## src/rtl/jericalla_pkg.sv

```systemverilog
// Shared definitions for the Jericalla instruction word and the sequencer FSM.
package jericalla_pkg;

  localparam int INSTR_W    = 17;
  localparam int DIRRAM_MSB = 16;
  localparam int DIRRAM_LSB = 13;
  localparam int OP_MSB     = 12;
  localparam int OP_LSB     = 9;
  localparam int DIR1_MSB   = 8;
  localparam int DIR1_LSB   = 5;
  localparam int DIR2_MSB   = 4;
  localparam int DIR2_LSB   = 1;
  localparam int EN_BIT     = 0;

  typedef enum logic [1:0] {
    IDLE  = 2'd0,
    ISSUE = 2'd1,
    DONE  = 2'd2
  } seq_state_t;

  // A word that does not write RAM has no architectural effect.
  function automatic logic is_nop(input logic [INSTR_W-1:0] word);
    return !word[EN_BIT];
  endfunction

endpackage

```

## src/rtl/seq_prog_mem.sv

```systemverilog
// Program store: DEPTH x INSTR_W register file, one synchronous write port
// and one asynchronous read port. Contents are not reset.
module seq_prog_mem #(
  parameter int DEPTH   = 16,
  parameter int INSTR_W = 17
) (
  input  logic                       clk,
  input  logic                       wr_en,
  input  logic [$clog2(DEPTH)-1:0]   wr_addr,
  input  logic [INSTR_W-1:0]         wr_data,
  input  logic [$clog2(DEPTH)-1:0]   rd_addr,
  output logic [INSTR_W-1:0]         rd_data
);

  logic [INSTR_W-1:0] mem [DEPTH];

  always_ff @(posedge clk) begin
    if (wr_en) begin
      mem[wr_addr] <= wr_data;
    end
  end

  assign rd_data = mem[rd_addr];

endmodule

```

## src/rtl/jericalla_sequencer.sv

```systemverilog
// Issues a loaded program to the Jericalla datapath over valid/ready, with
// optional whole-program repeats. Define JERICALLA_SEQ_SKIP_NOP_EN to skip no-op slots.
module jericalla_sequencer #(
  parameter int DEPTH   = 16,
  parameter int INSTR_W = 17,
  parameter int REP_W   = 8
) (
  input  logic                       clk,
  input  logic                       rst,
  input  logic                       load_en,
  input  logic [$clog2(DEPTH)-1:0]   load_addr,
  input  logic [INSTR_W-1:0]         load_data,
  input  logic                       start,
  input  logic [$clog2(DEPTH):0]     length,
  input  logic [REP_W-1:0]           repeat_cnt,
  output logic [INSTR_W-1:0]         instr_out,
  output logic                       instr_valid,
  input  logic                       instr_ready,
  output logic                       busy,
  output logic                       done
);

  import jericalla_pkg::*;

  localparam int AW = $clog2(DEPTH);

  seq_state_t         state, state_nxt;
  logic [AW-1:0]      pc, pc_nxt;
  logic [REP_W-1:0]   rep, rep_nxt;
  logic [REP_W-1:0]   rep_max;
  logic [AW:0]        len;
  logic [INSTR_W-1:0] slot;
  logic               mem_we;
  logic               last_slot;
  logic               skip;
  logic               run_start;

  // Writes only land while idle so a running program is never disturbed.
  assign mem_we    = load_en && (state == IDLE);
  assign run_start = start && (state == IDLE);

  seq_prog_mem #(
    .DEPTH   (DEPTH),
    .INSTR_W (INSTR_W)
  ) u_prog_mem (
    .clk     (clk),
    .wr_en   (mem_we),
    .wr_addr (load_addr),
    .wr_data (load_data),
    .rd_addr (pc),
    .rd_data (slot)
  );

  assign last_slot = ({1'b0, pc} == (len - (AW+1)'(1)));

`ifdef JERICALLA_SEQ_SKIP_NOP_EN
  assign skip = (state == ISSUE) && is_nop(slot);
`else
  assign skip = 1'b0;
`endif

  always_comb begin
    state_nxt   = state;
    pc_nxt      = pc;
    rep_nxt     = rep;
    instr_valid = 1'b0;
    instr_out   = '0;
    busy        = 1'b0;
    done        = 1'b0;
    case (state)
      IDLE: begin
        if (start) begin
          pc_nxt    = '0;
          rep_nxt   = '0;
          state_nxt = (length == '0) ? DONE : ISSUE;
        end
      end
      ISSUE: begin
        busy = 1'b1;
        if (!skip) begin
          instr_valid = 1'b1;
          instr_out   = slot;
        end
        // A skipped slot advances exactly as an accepted one would.
        if (skip || instr_ready) begin
          if (!last_slot) begin
            pc_nxt = pc + AW'(1);
          end else if (rep == rep_max) begin
            state_nxt = DONE;
          end else begin
            pc_nxt  = '0;
            rep_nxt = rep + REP_W'(1);
          end
        end
      end
      DONE: begin
        busy      = 1'b1;
        done      = 1'b1;
        state_nxt = IDLE;
      end
      default: state_nxt = IDLE;
    endcase
  end

  always_ff @(posedge clk) begin
    if (rst) begin
      state <= IDLE;
      pc    <= '0;
      rep   <= '0;
    end else begin
      state <= state_nxt;
      pc    <= pc_nxt;
      rep   <= rep_nxt;
    end
  end

  // Run parameters are captured once per start and held for the whole run.
  always_ff @(posedge clk) begin
    if (run_start) begin
      len     <= length;
      rep_max <= repeat_cnt;
    end
  end

endmodule
```

## config.mk

```make
export PLATFORM = ihp-sg13g2
export DESIGN_NAME = jericalla_sequencer
export DESIGN_NICKNAME = d
export VERILOG_FILES = /design/src/rtl/jericalla_pkg.sv /design/src/rtl/seq_prog_mem.sv /design/src/rtl/jericalla_sequencer.sv
export SDC_FILE = /design/constraint.sdc
export NUM_CORES = 1
export LEC_CHECK = 0
export BUFFER_PORTS_ARGS = -buffer_cell sg13g2_buf_2
export CORE_MARGIN = 18
export CORE_UTILIZATION = 60
export DETAILED_ROUTE_END_ITERATION = 7
export PLACE_DENSITY_LB_ADDON = 0.08
export SYNTH_ARGS = -nofsm -noshare
export SYNTH_HDL_FRONTEND = slang
export SYNTH_SLANG_ARGS = --single-unit
```

## constraint.sdc

```tcl
create_clock -name clk -period 3 [get_ports clk]
set_clock_uncertainty 0.2 [all_clocks]
set_input_delay 0.9 -clock clk [delete_from_list [all_inputs] [get_ports clk]]
set_output_delay 0.9 -clock clk [all_outputs]
set_load 0.01 [all_outputs]
```

After elaboration in Yosys (flattened, before gate mapping)
Memories as Yosys holds them, arrays and structs flattened. A register that Yosys moved wholly into a read port is not among the register bits. Cells that the tools add are included.

Equality and inequality tests: 10. Reduce and logical (&&, ||, !) cells: 9. Muxes and demuxes: 24. Add/subtract/negate cells: 3.

Operators by type and width (count): $mux W8 (4); $mux W4 (6); $mux W17 (1); $pmux W8 S2 (1); $mux W2 (5); $ne A2 B2 Y1 const B (5); $add A8 B1 Y8 const B (1); $eq A8 B8 Y1 (1); $pmux W4 S2 (1); $reduce_and A4 Y1 (2); $eq A4 B5 Y1 (1); $logic_not A5 Y1 (1); $mux W1 (5); $reduce_and A5 Y1 (1); $sub A5 B1 Y5 const B (1); $add A4 B1 Y4 const B (1); $pmux W2 S2 (1); $ne A3 B3 Y1 const B (1); $eq A2 B1 Y1 const B (1); $eq A2 B2 Y1 const B (1); $logic_and A1 B1 Y1 (2); $logic_not A2 Y1 (1); $reduce_bool A2 Y1 (1); $reduce_or A2 Y1 (1).

Memories: 1. Output and inout port bits: 20. Bits in writable memories: 272. Flip-flop bits (word level): 27.

Memories: u_prog_mem.mem (words 16, width 17, rd ports 1, clocked after memory_dff 1, wr ports 1, RTL line seq_prog_mem.sv:15) `logic [INSTR_W-1:0] mem [DEPTH];`.

Logic depth before layout (Yosys ltp)
Gate-level depths: netlist of the first run.

Depth in word-level cells: 7. Depth in mapped cells: 9. Mapped depth without buffers: 6.

Modules after synthesis
Synthesis of the first run repeated with hierarchy kept, for this count alone.

Cell total of the unflattened synthesis: 970. Area, all modules: 25988.0 µm².

By module, submodules not included: seq_prog_mem (times used 1, cells an instance 783, area an instance 23048.9 µm²); jericalla_sequencer (times used 1, cells an instance 187, area an instance 2939.1 µm²).

Worst setup path before layout of the first run
OpenSTA, ideal clock, no wires.

Path type: register -> output. From: reg (tool-made name). To: out instr_out[10]. Path slack: 720 ps. Required time: 1900 ps. Arrival: 1180 ps. Cell stages (with the launch flop): 7. Buffers on the path: 3. Cell sequence: dfrbpq_1 > buf_1 > buf_2 > buf_4 > mux4_1 > mux4_1 > and2_1.

RTL lines: end: declaration (RTL line jericalla_sequencer.sv:16) `output logic [INSTR_W-1:0] instr_out,`.

==> impl_metrics.py, run 1 <==
metrics = {
    "synth": {
        "synth_warnings": 1,
        "synth_area_leaders": "dfrbpq_1 (57%), mux2_1 (20%), mux4_1 (13%)",
        "synth_comb_area_leader": "multiplexers",
        "yosysTopAreaCellShare": 0.5745,
        "ys_seq_area_frac": 0.5745,
        "syn_area_per_cell_sq_um": 27.52,
        "syn-cell-area_sq_um": 25840,
        "synth-seq-cells": 303,
        "synthMuxAreaShare": 0.3263,
        "synth_compound_area_frac": 0.01186,
        "yosysUniqueCellTypes": 35,
        "synthCells": 939,
        "synth_xor_area_frac": 0.005618,
        "synth_largest_area_cell": "dfrbpq_1",
        "yosys.area_share.simple": 0.04052,
    },
    "cells_and_area": {
        "layout-drive-gt1-share": 0.09883,
        "diodes": 0,
        "area_growth_syn_to_layout_pct": 18.17,
        "filler_cell_count": 1682,
        "fin_util": 0.7230,
        "nNetsFinal": 1404,
        "multi_input_area_sq_um": 9928,
        "regArea_sq_um": 14840,
    },
    "critical_path": {
        "r2r_end": "rep[4]$_SDFFE_PP0P_",
        "ff2ff_path_depth": 7,
        "critPathRequiredTime_ps": 1900,
        "cp_slowest_cell": "dfrbpq_1",
        "worst_setup_path_start_kind": "flip-flop",
        "worst-r2r-setup-slack_ps": 1060,
        "worstPathMaxFanout": 7,
        "max_stage_delay_ps": 300,
        "end_kind": "primary output",
        "path_cells": "buf_2, buf_1, mux4_1, mux4_1, and2_1, buf_2",
        "cp.arrival_ps": 1650,
        "worstSetupPathType": "flip-flop to primary output",
        "reg2reg_from": "state[0]$_SDFFE_PP0P_",
        "endpoint": "instr_out[2]",
    },
    "floorplan": {
        "io_pins": 59,
        "die-area_sq_um": 59300,
        "dieWidth_um": 243.5,
        "taps": 0,
        "die_h_um": 243.5,
        "core_sq_um": 42230,
        "start_util": 0.6118,
        "rows": 54,
    },
    "sta": {
        "rsz0062_at_grt": "false",
        "min_period_ps": 2750,
        "final-setup-viol-count": 0,
        "hold_viol_final": 0,
        "timing.final.crit_share": 0.9165,
        "drv_fanout": 0,
        "max_freq_ghz": 0.3637,
        "whs_ps": 114.8,
        "relSlewSlack": 0.7825,
        "drv_slew": 0,
        "tns_ps": 0,
        "tightestPinTransition_ps": 545.3,
    },
    "drt": {
        "remaining_drc_errors": 0,
        "wl_per_cell_um": 33.07,
        "dr.pass1.iters": 4,
        "avgViaCountPerCell": 6.042,
        "antenna_left": 0,
        "drt_iter0_markers": 380,
        "vias": 8253,
        "wirelength_um": 45180,
    },
    "clock_tree": {
        "cts_setup_buffers": 0,
        "clockBufferDepth": 3,
        "numCtsBuffers": 47,
        "cts-root-buf": "buf_8",
        "h-tree-depth": 3,
        "insertion_delay_ps": 300,
        "hold_buffers": 0,
        "cts_resized": 0,
        "cts_tree": "built",
        "clock-sinks": 303,
        "clkTransAtPathRegs_ps": 30,
    },
    "pwr": {
        "powerDensity_nw_per_um2": 372.3,
        "cellLeakagePower_nw": 957.4,
        "peakVddDrop_mv": 5.618,
        "p_total_w": 0.01137,
    },
    "global_routing": {
        "grt_pass1_vias": 9074,
        "grtUsageTotal": 0.1022,
        "grt_start_max_net_pins": 9,
        "grt-ovfl-total": 0,
        "antenna_found_initial": 0,
        "grt_pass1_wl_um": 68770,
    },
    "placed_design": {
        "dp_hpwl_um": 33140,
        "gp_congestion": 0.4629,
        "io_buffers": 58,
    },
    "run_status": {
        "status": "complete, no violations",
    },
    "min_path": {
        "hold_class": "flip-flop to flip-flop",
    },
    "job": {
        "maxCapViolations": 0,
    },
}
-- registers in the layout, indices dropped and copies added (netlist names), named ones only --
name / flops
len: 5
pc: 4
rep: 8
rep_max: 8
state: 2
u_prog_mem.mem: 272
-- synth_stat cells --
cell      instances
and3_1            2
mux2_2            1
nand2_1          15
nor2b_1           2
nor2_2            1
a21o_1            2
a221oi_1          2
dfrbpq_1        303
a21oi_2           1
nand3_1           3
nor4_1            5
a22oi_1           6
or3_1             1
nor3_2            3
and2_1           23
nand2b_1          9
inv_1            16
nor3_1            5
tiehi             1
or2_1             3
o21ai_1          13
buf_8             6
and4_1            2
nor4_2            3
mux4_1           85
a21oi_1           6
xnor2_1          10
or4_1             1
buf_4            17
mux2_1          285
nand4_1           7
nand3b_1          2
buf_1            54
buf_2            21
nor2_1           23
-- final cells by class --
| type | instances | area share |
|---|---|---|
| Timing Repair Buffer | 173 | 0.04719 |
| Clock buffer | 49 | 0.06638 |
| Clock inverter | 1 | 0.0001783 |
| Sequential cell | 303 | 0.4862 |
| Inverter | 16 | 0.002853 |
| Tie cell | 303 | 0.07203 |
| Multi-Input combinational cell | 521 | 0.3252 |
-- stage by stage --
step	setup slack, ps	std cells	area (sq um)
3_5_place_dp	500.6	1316	28500
4_1_cts	219.5	1366	30530
2_1_floorplan	719.7	1241	28030
6_report	250.5	1366	30530
5_1_grt	125.2	1366	30530
3_3_place_gp	531.2	1316	28500
-- layout by cell type (no fill, tap or decap), drive strengths merged, types with 3 or more instances in the layout --
master / n
dfrbpq: 303
tiehi: 303
mux2: 286
buf: 222
mux4: 85
nor2: 24
and2: 23
inv: 17
nand2: 15
o21ai: 13
xnor2: 10
nand2b: 9
nor3: 8
nor4: 8
nand4: 7
a21oi: 7
a22oi: 6
or2: 3
nand3: 3
-- logic make-up after synthesis --
group / after synthesis
buffers and inverters: 114
and+or+nand+nor: 110
DFF: 303
other: 1
muxes: 371
xor gates and xnor gates: 10
AOI/OAI and AO/OA: 30
-- critical path: cells and delay by family (launching register included) --
kind          cells  cell delay, ps
buf+inv           3             520
simple gates      1             100
flops             1             300
mux               2             420
-- report_power, final --
part / total, W / switching (W) / internal (W)
logic: 0.00105 / 0.000351 / 0.000700
registers: 0.00701 / 0.000347 / 0.00666
clock network: 0.00331 / 0.00116 / 0.00215
-- worst min-delay path by stage --
stage,start,endpoint,slack [ps],depth (start not counted)
6_report,u_prog_mem.mem[0][14]$_DFFE_PP_,u_prog_mem.mem[0][14]$_DFFE_PP_,110,1
2_1_floorplan,rep[7]$_SDFFE_PP0P_,rep[7]$_SDFFE_PP0P_,80,1
3_5_place_dp,u_prog_mem.mem[12][4]$_DFFE_PP_,u_prog_mem.mem[12][4]$_DFFE_PP_,110,1
3_3_place_gp,u_prog_mem.mem[8][1]$_DFFE_PP_,u_prog_mem.mem[8][1]$_DFFE_PP_,110,1
5_1_grt,u_prog_mem.mem[13][6]$_DFFE_PP_,u_prog_mem.mem[13][6]$_DFFE_PP_,120,1
4_1_cts,u_prog_mem.mem[4][10]$_DFFE_PP_,u_prog_mem.mem[4][10]$_DFFE_PP_,120,1
-- per-layer routing --
metal,global-route usage,vias to the layer above,wire (um),part of all wire
Metal1,-,4331,-,-
Metal3,0.1645,98,20160,0.45
Metal2,0.2510,3824,24410,0.54
Metal4,0.001991,0,615,0.014
Metal5,0,-,0,0
(Power assumes the default switching activity.)
==> run 2: changes to the inputs <==
--- a/config.mk
+++ b/config.mk
@@ -9,7 +9,7 @@
 export CORE_MARGIN = 18
 export CORE_UTILIZATION = 60
 export DETAILED_ROUTE_END_ITERATION = 7
-export PLACE_DENSITY_LB_ADDON = 0.08
+export PLACE_DENSITY_LB_ADDON = 0.2
 export SYNTH_ARGS = -nofsm -noshare
 export SYNTH_HDL_FRONTEND = slang
 export SYNTH_SLANG_ARGS = --single-unit
==> run 2 against run 1 <==
Against the previous run: final cell count shrank 0.29%; die area unchanged; register-to-register slack lost 70 ps; fmax fell by 1.3%; sequential share of layout area about the same; core utilization is essentially flat; hold slack got worse by 8.6 ps; non-clock buffer count fell by 4; first-iteration DRC count shrank 3.9%; global-route usage decreased by 0.23 points; flip-flop and latch count is the same; largest power group unchanged; final area about the same.
==> impl_metrics.py, run 2 (synthesis results as in run 1) <==
metrics = {
    "run_status": {
        "status": "complete, no violations",
    },
    "critical_path": {
        "worstPathMaxFanout": 8,
        "cp.arrival_ps": 1690,
        "worst_setup_path_start_kind": "flip-flop",
        "worstSetupPathType": "flip-flop to primary output",
        "end_kind": "primary output",
        "critPathRequiredTime_ps": 1900,
    },
    "clock_tree": {
        "cts_tree": "built",
        "cts-root-buf": "buf_8",
        "numCtsBuffers": 47,
        "h-tree-depth": 3,
        "cts_resized": 0,
        "clkTransAtPathRegs_ps": 20,
        "clock-sinks": 303,
        "cts_setup_buffers": 0,
        "hold_buffers": 0,
        "clockBufferDepth": 3,
        "insertion_delay_ps": 300,
    },
    "cells_and_area": {
        "largest_reg_flops": 272,
        "fin_cells": 1362,
        "top_register": "u_prog_mem.mem",
        "area_growth_syn_to_layout_pct": 18.15,
        "layout_common_cells": "dfrbpq_1 (303), tiehi (303), mux2_1 (285)",
        "filler_cell_count": 1638,
        "finish.instance_area_sq_um": 30530,
        "layout-drive-gt1-share": 0.1050,
        "diodes": 0,
        "top_regs": "u_prog_mem.mem x272, rep x8, rep_max x8",
        "nNetsFinal": 1400,
    },
    "min_path": {
        "hold_class": "flip-flop to flip-flop",
    },
    "floorplan": {
        "start_util": 0.6118,
        "dieWidth_um": 243.5,
        "rows": 54,
        "die-area_sq_um": 59300,
        "die_h_um": 243.5,
        "taps": 0,
        "io_pins": 59,
        "core_sq_um": 42230,
    },
    "sta": {
        "relSlewSlack": 0.8292,
        "rsz0062_at_grt": "false",
        "drv_slew": 0,
        "final-setup-viol-count": 0,
        "tns_ps": 0,
        "min_period_ps": 2785,
        "timing.final.crit_share": 0.9284,
        "drv_fanout": 0,
        "max_freq_ghz": 0.3590,
        "tightestPinTransition_ps": 428.1,
        "hold_viol_final": 0,
    },
    "job": {
        "maxCapViolations": 0,
    },
    "global_routing": {
        "grt_pass1_vias": 9076,
        "grt_pass1_wl_um": 67610,
        "grt-ovfl-total": 0,
        "grt_start_max_net_pins": 9,
        "grtUsageTotal": 0.09992,
        "antenna_found_initial": 0,
    },
    "drt": {
        "remaining_drc_errors": 0,
        "wl_per_cell_um": 32.57,
        "avgViaCountPerCell": 5.971,
        "wl_metal3_um": 19750,
        "wirelength_um": 44360,
        "antenna_left": 0,
        "wl_metal2_um": 23810,
        "dr.pass1.iters": 4,
        "vias": 8133,
        "drt_iter0_markers": 365,
        "wl_metal4_um": 804,
    },
    "placed_design": {
        "dp_hpwl_um": 32280,
        "gp_congestion": 0.4574,
        "dp_cells": 1312,
        "io_buffers": 58,
        "postPlaceCellArea_sq_um": 28500,
    },
    "pwr": {
        "peakVddDrop_mv": 3.667,
        "cellLeakagePower_nw": 964.3,
        "powerDensity_nw_per_um2": 371.2,
    },
}
run 2: critical path, cell delays in order (launching register included):
cell      delay, ps
dfrbpq_1        380
buf_8           170
buf_1           230
mux4_1          210
mux4_1          210
and2_1           90
buf_2            80
run 2: final cells by class:
type / count / area (sq um) / share of cell area
inverters: 16 / 87.09 / 0.002853
clock buffers: 49 / 2027 / 0.06639
multi-input cells: 521 / 9928 / 0.3252
repair buffers: 169 / 1437 / 0.04707
clock inverters: 1 / 5.443 / 0.0001783
tie cells: 303 / 2199 / 0.07204
flip-flops and latches: 303 / 14840 / 0.4862
run 2: final timing paths:
path,start,endpoint,slack [ps],cells after the start
min reg2reg,rep[7]$_SDFFE_PP0P_,rep[7]$_SDFFE_PP0P_,110,1
max,flip-flop,instr_out[7],210,6
min,rep[7]$_SDFFE_PP0P_,rep[7]$_SDFFE_PP0P_,110,1
max reg2reg,state[0]$_SDFFE_PP0P_,rep[5]$_SDFFE_PP0P_,990,7
run 2: per-layer routing:
layer / GRT usage / share of wire
Metal4: 0.001253 / 0.018
Metal5: 0 / 0
Metal2: 0.2460 / 0.54
Metal3: 0.1609 / 0.45
run 2: report_power, final:
part	switching (W)	internal [W]
clock	0.00113	0.00215
combinational	0.000362	0.000701
sequential	0.000332	0.00666
run 2: through the flow:
step	hold WS [ps]	util	power (W)	setup slack [ps]
2_1_floorplan	81.14	-	0.007767	719.7
3_3_place_gp	102.2	0.6748	0.008023	535.5
3_5_place_dp	98.24	0.6748	0.008075	512.0
4_1_cts	105.5	0.7229	0.01135	176.8
5_1_grt	122.5	0.7229	0.01165	78.53
6_report	106.2	0.7229	0.01133	214.8
==> run 3: changes to the inputs <==
--- a/config.mk
+++ b/config.mk
@@ -6,10 +6,13 @@
 export NUM_CORES = 1
 export LEC_CHECK = 0
 export BUFFER_PORTS_ARGS = -buffer_cell sg13g2_buf_2
+export CORE_ASPECT_RATIO = 1.25
 export CORE_MARGIN = 18
 export CORE_UTILIZATION = 60
+export CTS_BUF_LIST = sg13g2_buf_4 sg13g2_buf_8 sg13g2_buf_16
 export DETAILED_ROUTE_END_ITERATION = 7
 export PLACE_DENSITY_LB_ADDON = 0.2
+export SETUP_SLACK_MARGIN = 0.5
 export SYNTH_ARGS = -nofsm -noshare
 export SYNTH_HDL_FRONTEND = slang
 export SYNTH_SLANG_ARGS = --single-unit
==> run 3 against run 2 <==
Against the previous run: critical path depth down 1; worst setup slack better by 280 ps; global-route usage fell by 0.23 points; first-iteration DRC count up 19%; sequential share of layout area is 0.70 points lower; wire length down 1.9%; non-clock buffer count up 11; critical endpoint is now instr_out[16]; final cell count grew 0.81%; flip-flop and latch count unchanged; power hardly changed.
==> impl_metrics.py, run 3 (synthesis results as in run 1) <==
metrics = {
    "run_status": {
        "status": "complete, no violations",
    },
    "pwr": {
        "p_total_w": 0.01133,
        "cellLeakagePower_nw": 974.6,
        "powerDensity_nw_per_um2": 365.8,
        "peakVddDrop_mv": 2.279,
    },
    "placed_design": {
        "place_ws_ps": 473.0,
        "gp_congestion": 0.4805,
        "dp_hpwl_um": 31800,
        "postPlaceCellArea_sq_um": 28520,
        "dp_cells": 1313,
        "io_buffers": 58,
    },
    "cells_and_area": {
        "layout-drive-gt1-share": 0.1173,
        "diodes": 0,
        "multi_input_area_sq_um": 9932,
        "nNetsFinal": 1411,
        "layout_common_cells": "tiehi (303), dfrbpq_1 (300), mux2_1 (285)",
        "largest_reg_flops": 272,
        "final_common_cell": "tiehi",
        "fin_cells": 1373,
        "filler_cell_count": 1679,
        "finish.instance_area_sq_um": 30980,
        "top_register": "u_prog_mem.mem",
        "area_growth_syn_to_layout_pct": 19.92,
        "top_regs": "u_prog_mem.mem x272, rep x8, rep_max x8",
        "regArea_sq_um": 14850,
    },
    "sta": {
        "relSlewSlack": 0.7751,
        "rsz0062_at_grt": "true",
        "final-setup-viol-count": 0,
        "hold_viol_final": 0,
        "drv_slew": 0,
        "timing.final.crit_share": 0.8341,
        "max_freq_ghz": 0.3996,
        "tightestPinTransition_ps": 564.0,
        "tns_ps": 0,
        "min_period_ps": 2502,
        "drv_fanout": 0,
        "worst_slack_ps": 497.6,
    },
    "critical_path": {
        "critical_path.top_delay_family": "multiplexers",
        "worst_setup_path_start_kind": "flip-flop",
        "worstSetupPathType": "flip-flop to primary output",
        "worstPathMaxFanout": 7,
        "path_cells": "buf_4, mux4_1, mux4_1, and2_1, buf_2",
        "cp_slowest_cell": "mux4_1",
        "critPathRequiredTime_ps": 1900,
        "end_kind": "primary output",
        "cp_num_buf_inv": 2,
        "crit_path_frequent_cell": "mux4_1",
        "cp.arrival_ps": 1400,
        "max_stage_delay_ps": 260,
    },
    "clock_tree": {
        "clkTransAtPathRegs_ps": 30,
        "cts-root-buf": "buf_8",
        "h-tree-depth": 3,
        "numCtsBuffers": 47,
        "clockBufferDepth": 3,
        "insertion_delay_ps": 300,
        "clock-sinks": 303,
        "cts_tree": "built",
    },
    "global_routing": {
        "grt_pass1_vias": 8950,
        "grt-ovfl-total": 0,
        "grtUsageTotal": 0.09762,
        "grt_start_max_net_pins": 9,
        "antenna_found_initial": 0,
        "grt_pass1_wl_um": 66400,
    },
    "floorplan": {
        "die_h_um": 268.0,
        "dieWidth_um": 221.6,
        "rows": 61,
        "taps": 0,
        "io_pins": 59,
        "core_sq_um": 42720,
        "die-area_sq_um": 59390,
        "start_util": 0.6048,
    },
    "job": {
        "maxCapViolations": 0,
    },
    "drt": {
        "antenna_left": 0,
        "wl_metal4_um": 790,
        "wl_metal2_um": 23560,
        "dr.pass1.iters": 4,
        "wl_per_cell_um": 31.70,
        "remaining_drc_errors": 0,
        "drt_iter0_markers": 433,
        "wl_metal3_um": 19170,
        "wirelength_um": 43520,
        "avgViaCountPerCell": 5.937,
        "vias": 8152,
    },
    "min_path": {
        "hold_class": "flip-flop to flip-flop",
    },
}
==> run 3: cell types whose count changed in the layout (fill, tap and decap cells not counted), sizes merged <==
cell,delta
buf,+11
==> run 3: power by group <==
part           internal [W]  switching, W
combinational      0.000707      0.000347
clock               0.00215       0.00113
sequential          0.00666      0.000338
total               0.00952       0.00181
==> run 3: timing repair <==
item,4_1_cts,5_1_grt
gates resized for setup,39,9
pin swaps,0,4
endpoints found under the setup margin,19,19
hold buffers,0,0
setup buffers,5,5
==> run 3: worst reg2reg max path: stages (launching register included) <==
cell and delay (ps):
dfrbpq_1 240, nor2_2 210, nand2_1 130, or3_1 190, nor2_1 450, buf_2 280, mux2_1 190
==> run 3: through the flow <==
stage | utilization | hold WS [ps]
6_report | 0.7252 | 112.4
3_3_place_gp | 0.6675 | 97.42
4_1_cts | 0.7230 | 115.3
3_5_place_dp | 0.6675 | 105.6
2_1_floorplan | - | 81.14
5_1_grt | 0.7252 | 123.2
==> run 3: path summary, 6_finish.rpt <==
kind / from / endpoint / slack, ps / cells after the start
max: flip-flop / instr_out[16] / 500 / 5
min: rep[7]$_SDFFE_PP0P_ / rep[7]$_SDFFE_PP0P_ / 110 / 1
max reg2reg: state[1]$_SDFFE_PP0P_ / u_prog_mem.mem[9][0]$_DFFE_PP_ / 970 / 6
min reg2reg: rep[7]$_SDFFE_PP0P_ / rep[7]$_SDFFE_PP0P_ / 110 / 1
==> run 3: layout make-up <==
| cell class | count | area share |
|---|---|---|
| Inverter | 16 | 0.002811 |
| Multi-Input combinational cell | 521 | 0.3206 |
| Clock buffer | 49 | 0.06541 |
| Sequential cell | 303 | 0.4793 |
| Timing Repair Buffer | 180 | 0.06079 |
| Tie cell | 303 | 0.07098 |
| Clock inverter | 1 | 0.0001757 |
==> run 3: metal layers <==
metal / part of all wire / track usage / up-vias
Metal1: - / - / 4335
Metal2: 0.54 / 0.2383 / 3711
Metal3: 0.44 / 0.1573 / 106
Metal4: 0.018 / 0.002168 / 0
Metal5: 0 / 0 / -
